## src/rtl/aes_pkg.sv

```systemverilog
// aes_pkg: shared AES widths, GF(2^8) helpers and the MixColumns FSM state type
package aes_pkg;
  localparam int STATE_W = 128;
  localparam int COL_W   = 32;
  typedef enum logic [1:0] {IDLE, BUSY, DONE} state_t;
  function automatic logic [7:0] xtime(input logic [7:0] b);
    return {b[6:0], 1'b0} ^ (b[7] ? 8'h1b : 8'h00);
  endfunction
  function automatic logic [7:0] gf_mul(input logic [7:0] b, input logic [3:0] k);
    logic [7:0] x2, x4, x8;
    x2 = xtime(b);
    x4 = xtime(x2);
    x8 = xtime(x4);
    return (k[0] ? b : 8'h00) ^ (k[1] ? x2 : 8'h00) ^ (k[2] ? x4 : 8'h00) ^ (k[3] ? x8 : 8'h00);
  endfunction
endpackage

```

## src/rtl/mix_column_unit.sv

```systemverilog
// mix_column_unit: combinational forward/inverse MixColumns on one 32-bit column
module mix_column_unit import aes_pkg::*; #(
  parameter bit INV_EN = 1'b1
) (
  input  logic [COL_W-1:0] col,
  input  logic             inv,
  output logic [COL_W-1:0] res
);
  localparam logic [15:0] FWD_K = 16'h2311;
  localparam logic [15:0] INV_K = 16'hebd9;
  logic [15:0] k;
  assign k = (INV_EN && inv) ? INV_K : FWD_K;
  for (genvar r = 0; r < 4; r++) begin : g_row
    assign res[31-8*r -: 8] = gf_mul(col[31:24], k[15-4*((4-r)%4) -: 4])
                            ^ gf_mul(col[23:16], k[15-4*((5-r)%4) -: 4])
                            ^ gf_mul(col[15:8],  k[15-4*((6-r)%4) -: 4])
                            ^ gf_mul(col[7:0],   k[15-4*((7-r)%4) -: 4]);
  end
endmodule

```

## src/rtl/mix_columns_seq.sv

```systemverilog
// mix_columns_seq: sequential AES MixColumns/InvMixColumns, COLS_PER_CYCLE columns per clock
module mix_columns_seq import aes_pkg::*; #(
  parameter int COLS_PER_CYCLE = 1,
  parameter bit INV_EN         = 1'b1
) (
  input  logic               clk,
  input  logic               rst_n,
  input  logic               in_valid,
  output logic               in_ready,
  input  logic [STATE_W-1:0] in_data,
  input  logic               inv,
  output logic               out_valid,
  input  logic               out_ready,
  output logic [STATE_W-1:0] out_data,
  output logic               busy
);
  localparam int GW = COL_W * COLS_PER_CYCLE;
  if (COLS_PER_CYCLE != 1 && COLS_PER_CYCLE != 2 && COLS_PER_CYCLE != 4) begin : g_bad_cpc
    $error("mix_columns_seq: COLS_PER_CYCLE must be 1, 2 or 4");
  end
  state_t state, nxt;
  logic [1:0] cnt;
  logic mode;
  logic [STATE_W-1:0] work;
  logic [6:0] hi;
  logic last;
  logic [GW-1:0] grp_in, grp_out;
  assign hi = 7'd127 - {cnt, 5'd0};
  assign last = cnt == 2'(4 - COLS_PER_CYCLE);
  assign grp_in = work[hi -: GW];
  assign out_data = work;
  for (genvar i = 0; i < COLS_PER_CYCLE; i++) begin : g_col
    mix_column_unit #(.INV_EN(INV_EN)) u_col (
      .col(grp_in[GW-1-COL_W*i -: COL_W]),
      .inv(mode),
      .res(grp_out[GW-1-COL_W*i -: COL_W])
    );
  end
  // state register
  always_ff @(posedge clk or negedge rst_n)
    if (!rst_n) state <= IDLE;
    else state <= nxt;
  // next-state: accept in IDLE, walk column groups in BUSY, release on output handshake
  always_comb
    nxt = state == IDLE ? (in_valid ? BUSY : IDLE) :
          state == BUSY ? (last ? DONE : BUSY) :
          (out_ready ? IDLE : DONE);
  // handshake and status outputs decoded from state
  always_comb begin
    in_ready  = state == IDLE;
    out_valid = state == DONE;
    busy      = state != IDLE;
  end
  // working register: capture on accept, transform the selected column group in place while busy
  always_ff @(posedge clk or negedge rst_n)
    if (!rst_n) begin
      work <= '0;
      mode <= 1'b0;
      cnt  <= '0;
    end else if (in_ready && in_valid) begin
      work <= in_data;
      mode <= INV_EN && inv;
      cnt  <= '0;
    end else if (state == BUSY) begin
      work[hi -: GW] <= grp_out;
      cnt  <= cnt + 2'(COLS_PER_CYCLE);
    end
endmodule
```

## config.mk

```make
export PLATFORM = ihp-sg13g2
export DESIGN_NAME = mix_columns_seq
export DESIGN_NICKNAME = d
export VERILOG_FILES = /design/src/rtl/aes_pkg.sv /design/src/rtl/mix_column_unit.sv /design/src/rtl/mix_columns_seq.sv
export SDC_FILE = /design/constraint.sdc
export NUM_CORES = 1
export LEC_CHECK = 0
export BUFFER_PORTS_ARGS = -buffer_cell sg13g2_buf_2
export CAP_MARGIN = 20
export CORE_ASPECT_RATIO = 1.25
export CORE_MARGIN = 20
export CORE_UTILIZATION = 58
export CTS_BUF_LIST = sg13g2_buf_8
export DETAILED_ROUTE_END_ITERATION = 6
export PLACE_DENSITY = 0.85
export SYNTH_ARGS = -nofsm -noshare
export SYNTH_HDL_FRONTEND = slang
export SYNTH_SLANG_ARGS = --single-unit
```

## constraint.sdc

```tcl
create_clock -name clk -period 3.8 [get_ports clk]
set_clock_uncertainty 0.2 [all_clocks]
set_input_delay 0.19 -clock clk [delete_from_list [all_inputs] [get_ports clk]]
set_output_delay 0.19 -clock clk [all_outputs]
set_load 0.05 [all_outputs]
```

==> results.ini, run 1 <==
[status]
status = finished with violations
violations = max-fanout violations

[grt]
grt_pass1_wl_um = 75400
use_metal3_pct = 21.1
grt.busiest_layer = Metal2
antenna_found_initial = 0
grt_pass1_vias = 9319
metal4_usage_pct = 2.91
grt_overflow_total = 0
grtUsageTotal_pct = 15.8
grt_max_degree = 17
use_metal2_pct = 42.3

[finish]
final_cell_area_sq_mm = 0.0216
final_cell_mix = buf_2, xnor2_1, dfrbpq_1
nets = 1494
layout-drive-gt1-share_pct = 23.2
synthToLayoutAreaGrowth_pct = 36.0
insertedDiodeCount = 0
final_common_cell = buf_2

[synth]
syn-num-nets = 1035
synth_comb_area_leader = XOR/XNOR gates
yosys.area_share.simple_pct = 6.57
synth_mux_area_share_pct = 8.60
synth_area_sq_mm = 0.0159
yosys_warnings = 1
synth_cell_type_count = 26
ys_ff_latch = 133
synth_flop_cell = dfrbpq_1
ys_seq_area_share_pct = 41.1
synth_compound_area_share_pct = 15.8
synth.avg_cell_area_sq_um = 17.6
netlist_instances = 902
synthXorXnorAreaFrac_pct = 22.9

[worst_setup_path]
start_kind = flop
critPathKind = reg2reg
crit_required_ns = 3.76
r2r_slack_ns = 0.69
critPathCaptureType = flop
arrival_ns = 3.07
path_max_fanout = 8

[routing]
wl_per_cell_um = 37.5
drt-vias-per-instance = 7.03
route.detailed.drc = 0
drtPass1Iterations = 5
final_antenna_net_count = 0
wl_um = 51200
initialDrtViolationCount = 983
dr_total_vias = 9584

[timing]
min_period_over_period_pct = 81.8
setup_viol = 0
fin_crit_ns = 3.11
fmax_ghz = 0.322
worstMarginPinSlew_ns = 0.514
hold_viol = 0
drv_fanout = 1
setup_tns_ns = 0
rsz0062_at_grt = no
slew_violations = 0
max_slew_margin_pct = 79.5

[clocking]
cts_root_buf = buf_8
cts.clk_slew.worst_paths_ns = 0.03
ctsResizeCount = 0
cts_max_path_buffers = 3
cts_buffers = 49
clock_sinks = 133
clk_latency_ns = 0.30
htreeDepth = 5
cts_tree = done

[floorplan]
dieWidth_um = 188
row_count = 48
start_util_pct = 59.3
dieArea_sq_mm = 0.0423
taps = 0
core_area_sq_mm = 0.0267
io_pins = 264
die_h_um = 225

[worst_hold_path]
min_path_type = reg2reg

[placed_design]
hpwlAfterDp_um = 35500
postPlaceCellArea_sq_mm = 0.0182
io_buffers = 263
gp_congestion = 0.596

[run]
max_cap_viol_count = 0

==> final cells by class <==
type                            count  area (sq um)
Timing Repair Buffer              494          5270
Inverter                           10          54.4
Multi-Input combinational cell    673          8550
Fill cell                         921          5160
Clock inverter                      5          27.2
Sequential cell                   133          6520
Clock buffer                       49          1160
==> metal layers <==
| metal | wire, um | share of wire [%] |
|---|---|---|
| Metal2 | 25200 | 49 |
| Metal3 | 19600 | 38 |
| Metal4 | 6280 | 12 |
| Metal5 | 74 | 0.14 |
==> final timing paths <==
kind,from,endpoint,cells after the start
setup / recovery,cnt[1],out_data[3],11
hold / removal,out_data[88],out_data[88],2
setup reg to reg,cnt[1],out_data[3],11
hold reg to reg,out_data[88],out_data[88],2
max in group asynchronous,rst_n,out_data[28],6
min in group asynchronous,rst_n,out_data[126],2
==> through the flow <==
step / utilization [%] / std cells / setup WS (ns) / hold WS [ns]
2_1_floorplan: - / 902 / 1.58 / 0.0638
3_3_place_gp: 68.2 / 1178 / 0.848 / 0.0927
3_5_place_dp: 68.2 / 1178 / 0.775 / 0.0928
4_1_cts: 80.7 / 1364 / 0.768 / 0.101
5_1_grt: 80.7 / 1364 / 0.518 / 0.116
6_report: 80.7 / 1364 / 0.693 / 0.104
==> what timing repair did <==
item                                    4_1_cts  5_1_grt
endpoints found under the setup margin        0        0
setup buffers                                 0        0
endpoints found under the hold margin       135        0
hold buffers                                132        0
==> flip-flops by register name, indices dropped and copies added (netlist names) <==
| register | count |
|---|---|
| cnt | 2 |
| state | 2 |
| mode | 1 |
| out_data | 128 |
==> cell families (layout without fill, tap and decap cells) <==
family,count (synthesis),count (layout)
xor gates and xnor gates,250,250
muxes,40,40
buffers and inverters,96,558
AOI/OAI and AO/OA,253,253
and+or+nand+nor,130,130
DFF,133,133
==> critical path: stages (launching register included) <==
cell and delay, ns:
dfrbpq_1 0.36, buf_1 0.22, buf_1 0.27, mux4_1 0.31, xnor2_1 0.41, xnor2_1 0.21, xnor2_1 0.15, xnor2_1 0.15
xnor2_1 0.21, nand2_2 0.20, xor2_1 0.15, o21ai_1 0.12
==> synth_stat cells, drive strengths merged, types with 3 or more instances <==
cell,number,area (sq um)
buf,86,744
nor2b,4,36.3
nor2,10,72.6
xor2,60,871
a22oi,118,1280
nand3,9,81.6
inv,10,54.4
mux2,8,145
nand2,80,584
xnor2,190,2760
a21oi,11,99.8
and2,4,36.3
dfrbpq,133,6520
nand3b,3,38.1
o21ai,122,1110
mux4,32,1220
nand2b,14,127
Power of run 1 is not shown: default switching activity piles up to over one toggle a cycle in this logic, so the estimate is an artifact.
==> run 2, diff against run 1 <==
--- a/config.mk
+++ b/config.mk
@@ -5,14 +5,15 @@
 export SDC_FILE = /design/constraint.sdc
 export NUM_CORES = 1
 export LEC_CHECK = 0
+export ABC_AREA = 1
 export BUFFER_PORTS_ARGS = -buffer_cell sg13g2_buf_2
 export CAP_MARGIN = 20
 export CORE_ASPECT_RATIO = 1.25
 export CORE_MARGIN = 20
-export CORE_UTILIZATION = 58
+export CORE_UTILIZATION = 53
 export CTS_BUF_LIST = sg13g2_buf_8
 export DETAILED_ROUTE_END_ITERATION = 6
-export PLACE_DENSITY = 0.85
+export PLACE_DENSITY = 0.79
 export SYNTH_ARGS = -nofsm -noshare
 export SYNTH_HDL_FRONTEND = slang
 export SYNTH_SLANG_ARGS = --single-unit
==> constraint.sdc (replaced) <==
create_clock -name clk -period 2.7 [get_ports clk]
set_clock_uncertainty 0.2 [all_clocks]
set_input_delay 0.135 -clock clk [delete_from_list [all_inputs] [get_ports clk]]
set_output_delay 0.135 -clock clk [all_outputs]
set_load 0.05 [all_outputs]
==> run 2 against run 1 <==
Against the previous run:
- the flow still finishes with violations (max-fanout violations)
- final cell count grew 62%
- die area grew 32%
- count of clock-buffer cells in the layout is the same
- critical path type unchanged
- critical endpoint is now out_data[121]
==> results.ini, run 2 <==
[worst_setup_path]
critPathKind = reg2reg
reg2reg_depth = 15
worstReg2RegEnd = out_data[121]
start_kind = flop
critPathCaptureType = flop
rr_startpoint = cnt[1]
crit_required_ns = 2.66
arrival_ns = 2.60
r2r_slack_ns = 0.06
path_max_fanout = 7

[clocking]
clock_sinks = 133
cts_tree = done
cts_max_path_buffers = 3
cts_root_buf = buf_8
clk_latency_ns = 0.30
cts_buffers = 49
cts.clk_slew.worst_paths_ns = 0.03
htreeDepth = 5

[placed_design]
io_buffers = 263
gp_congestion = 0.603
postPlaceCellArea_sq_mm = 0.0233
hpwlAfterDp_um = 56200
dp_slack_ns = 0.0786

[synth]
synth_cell_type_count = 28
synthTopCellsByArea = dfrbpq_1, nand2_1, xnor2_1
yosysMostFrequentCell = nand2_1
syn-num-nets = 1775
yosysTopAreaCellShare_pct = 31.9
synth.largest_area_cell = dfrbpq_1
synthTopCellsByCount = nand2_1, nand3_1, xnor2_1
netlist_instances = 1642
ys_seq_area_share_pct = 31.9
yosys_warnings = 1
synth_area_sq_mm = 0.0204
ys_ff_latch = 133
synth_flop_cell = dfrbpq_1
synth.avg_cell_area_sq_um = 12.4

[timing]
max_slew_margin_pct = 75.9
setup_tns_ns = 0
setup_viol = 0
whs_ns = 0.0496
slew_violations = 0
min_period_over_period_pct = 97.8
drv_fanout = 1
hold_viol = 0
worstMarginPinSlew_ns = 0.603
fmax_ghz = 0.379
worst_slack_ns = 0.0598
fin_crit_ns = 2.64

[finish]
final_cell_mix = nand2_1, buf_2, buf_1
largest_reg_flops = 128
layout-drive-gt1-share_pct = 19.6
final_common_cell = nand2_1
insertedDiodeCount = 0
synthToLayoutAreaGrowth_pct = 31.4
nets = 2344
final_cell_area_sq_mm = 0.0268

[routing]
route.detailed.drc = 0
final_antenna_net_count = 0
initialDrtViolationCount = 1579
drt-vias-per-instance = 6.82
drtPass1Iterations = 5
dr_total_vias = 15103
wl_per_cell_um = 34.2
wl_um = 75700

[status]
status = finished with violations
violations = max-fanout violations

[floorplan]
start_util_pct = 54.1
dieArea_sq_mm = 0.0559
die_h_um = 259
core_area_sq_mm = 0.0377
row_count = 57
taps = 0
io_pins = 264
dieWidth_um = 216

[worst_hold_path]
hp-start = in_valid
min_path_type = in2reg
holdPathEnd = state[0]
holdPathStages = 4

[grt]
grtUsageTotal_pct = 17.5
grt_max_degree = 17
grt_pass1_vias = 13662
grt_pass1_wl_um = 108000
antenna_found_initial = 0
grt_overflow_total = 0

[run]
max_cap_viol_count = 0

-- run 2: cell types whose count changed in the layout (fill, tap and decap cells not counted), sizes merged, moves of 34 or more --
cell   before  now
nand2      80  445
nand3       9  174
inv        15  158
buf       411  529
a21oi      11  111
xor2       60   26
o21ai     122   64
nor2       10  117
-- run 2: worst max-delay path by stage --
stage / cells after the start / start / end / slack (ns)
final: 15 / cnt[1] / out_data[121] / 0.06
after CTS: 15 / cnt[1] / out_data[102] / 0.06
after floorplan: 15 / cnt[1] / out_data[109] / 0.61
after global routing: 20 / cnt[1] / out_data[117] / -0.03
after global placement: 21 / cnt[1] / out_data[124] / 0.16
after detailed placement: 15 / cnt[1] / out_data[102] / 0.08
-- run 2: final cells by class --
cell class,count,area [sq um]
Inverter,153,851
Multi-Input combinational cell,1264,12100
Fill cell,1721,10900
Clock inverter,5,27.2
Sequential cell,133,6520
Timing Repair Buffer,610,6230
Clock buffer,49,1160
-- run 2: logic make-up (layout without fill, tap and decap cells) --
kind of cell              count (synthesis)  in the layout  synth area share (%)
buffers and inverters                   245            817                  9.26
DFF                                     133            133                  31.9
AOI/OAI and AO/OA                       277            277                  13.2
xor gates and xnor gates                200            200                  14.2
and+or+nand+nor                         787            787                  31.4
-- run 2: stage by stage --
stage,util (%),instances
after global placement,61.8,2012
after floorplan,-,1642
final,71.1,2214
after CTS,70.5,2196
after global routing,71.1,2214
after detailed placement,61.8,2012
-- run 2: per-layer routing --
metal	routed length, um	vias to the layer above	global-route usage, %
Metal3	30400	1502	25.3
Metal1	-	6584	-
Metal2	32800	6965	42.9
Metal5	320	-	0
Metal4	12200	52	3.82
-- run 2: what timing repair did --
item / in CTS / in global routing
gates resized for setup: 0 / 19
hold endpoints to repair: 130 / 0
hold buffers: 130 / 0
setup buffers: 0 / 19
setup endpoints to repair: 0 / 89
-- run 2: critical path, stage by stage, from the launching register on --
cell and delay (ns):
dfrbpq_2 0.23, inv_4 0.05, buf_1 0.16, buf_1 0.14, nand3_1 0.05, nand2_1 0.10
nor2_2 0.10, inv_2 0.12, nand2_1 0.09, nand3_1 0.29, xnor2_1 0.16, xnor2_1 0.13
xnor2_1 0.13, xnor2_1 0.27, nand3_1 0.16, a22oi_1 0.13
Power of run 2 is left out for the same reason.
==> run 3, diff against run 2 <==
--- a/config.mk
+++ b/config.mk
@@ -11,9 +11,10 @@
 export CORE_ASPECT_RATIO = 1.25
 export CORE_MARGIN = 20
 export CORE_UTILIZATION = 53
-export CTS_BUF_LIST = sg13g2_buf_8
+export CTS_BUF_LIST = sg13g2_buf_4 sg13g2_buf_8
 export DETAILED_ROUTE_END_ITERATION = 6
 export PLACE_DENSITY = 0.79
+export SETUP_SLACK_MARGIN = 0.2
 export SYNTH_ARGS = -nofsm -noshare
 export SYNTH_HDL_FRONTEND = slang
 export SYNTH_SLANG_ARGS = --single-unit
==> run 3 against run 2 <==
Against the previous run:
- critical endpoint is now out_data[81]
- critical path depth down 1
- the flow still finishes with violations (max-fanout violations)
- via count up 3.6%
- sequential cell count unchanged
- maximum frequency up 3.5%
- setup slack better by 0.089 ns
==> results.ini, run 3 (synthesis gave the netlist of run 2 again) <==
[status]
status = finished with violations
violations = max-fanout violations

[finish]
final_common_cell = nand2_1
largest_reg_flops = 128
nets = 2434
insertedDiodeCount = 0
fin_cells = 2304
synthToLayoutAreaGrowth_pct = 36.8
layout-drive-gt1-share_pct = 22.2
final_cell_mix = nand2_1, buf_2, buf_1

[clocking]
clk_latency_ns = 0.31
cts.clk_slew.worst_paths_ns = 0.03
cts_max_path_buffers = 3
cts_root_buf = buf_8
clock_sinks = 133
htreeDepth = 5
cts_buffers = 49
cts_tree = done

[timing]
min_period_over_period_pct = 94.5
drv_fanout = 1
slew_violations = 0
setup_tns_ns = 0
fin_crit_ns = 2.55
hold_viol = 0
max_slew_margin_pct = 78.0
fmax_ghz = 0.392
setup_viol = 0
rsz0062_at_grt = yes
worstMarginPinSlew_ns = 0.550

[routing]
metal2Wirelength_um = 32600
route.detailed.drc = 0
dr_total_vias = 15647
top_layer = Metal5
wl_per_cell_um = 33.9
drtPass1Iterations = 5
wl_um = 78100
initialDrtViolationCount = 1937
drt-vias-per-instance = 6.79
routed-wl-metal4_um = 13800
final_antenna_net_count = 0
wl_metal3_um = 31100

[floorplan]
dieWidth_um = 216
die_h_um = 259
start_util_pct = 54.1
core_area_sq_mm = 0.0377
row_count = 57
taps = 0
io_pins = 264
dieArea_sq_mm = 0.0559

[placed_design]
hpwlAfterDp_um = 56200
gp_congestion = 0.603
dp.cells = 2012
io_buffers = 263

[worst_setup_path]
r2r_slack_ns = 0.15
cpMostUsedCell = xnor2_1
path_max_fanout = 8
reg2reg_depth = 14
slowest_delay_ns = 0.27
start_kind = flop
worstPathCellList = inv_4 > buf_1 > nand3_1 > nand2_1 > nor2_2 > nand2_1 > nand3_1 > xnor2_1 > xnor2_1 > xnor2_1 > xnor2_1 > buf_2 > nand2_1 > a22oi_1
cp_slowest_cell = xnor2_1
crit_buf_inv = 3
arrival_ns = 2.52
critPathCaptureType = flop
worstReg2RegEnd = out_data[81]
crit_family = XOR/XNOR gates
crit_required_ns = 2.67
critPathKind = reg2reg
rr_startpoint = cnt[0]

[grt]
grt_pass1_wl_um = 108000
grt_pass1_vias = 13721
grt_max_degree = 17
grt_overflow_total = 0
grtUsageTotal_pct = 17.4
antenna_found_initial = 0

[worst_hold_path]
min_path_type = in2async

[run]
max_cap_viol_count = 0

[run 3: cell count changes in the layout (fill, tap and decap cells not counted), moves of 4 or more]
cell	before	now
buf_1	185	231
nand2_1	389	366
nand2_2	56	79
buf_2	287	308
buf_8	54	66
buf_4	3	14
nand2b_1	14	10
nand2b_2	1	5
[run 3: timing repair]
action / 4_1_cts / 5_1_grt
setup buffers: 6 / 102
hold buffers: 130 / 0
gates resized for setup: 13 / 84
hold endpoints to repair: 130 / 0
setup endpoints to repair: 60 / 124
pin swaps: 8 / 57
[run 3: final cells by class]
type	count	area, sq um
Clock buffer	49	1160
Clock inverter	5	27.2
Fill cell	1565	9810
Inverter	153	855
Multi-Input combinational cell	1264	12200
Sequential cell	133	6520
Timing Repair Buffer	700	7200
[run 3: per-layer routing]
metal   track usage [%]  vias to the layer above
Metal5            0.139                        -
Metal4             3.93                       75
Metal3             24.9                     1728
Metal2             42.5                     7072
Metal1                -                     6772
[run 3: through the flow]
stage | hold slack [ns] | util (%) | worst slack, ns | area (sq um)
global placement | 0.0703 | 61.8 | 0.158 | 23300
floorplan | 0.00882 | - | 0.607 | 20400
CTS | 0.0182 | 70.8 | 0.217 | 26700
finish | 0.0470 | 74.0 | 0.148 | 27900
detailed placement | 0.0721 | 61.8 | 0.0786 | 23300
global route | 0.0113 | 74.0 | 0.105 | 27900
[run 3: worst max path at each step]
stage / slack, ns / end / start / cells after the start
floorplan: 0.61 / out_data[109] / cnt[1] / 15
global placement: 0.16 / out_data[124] / cnt[1] / 21
detailed placement: 0.08 / out_data[102] / cnt[1] / 15
CTS: 0.22 / out_data[52] / cnt[0] / 18
global route: 0.11 / out_data[118] / cnt[1] / 18
finish: 0.15 / out_data[81] / cnt[0] / 14
Power of run 3 is left out for the same reason.
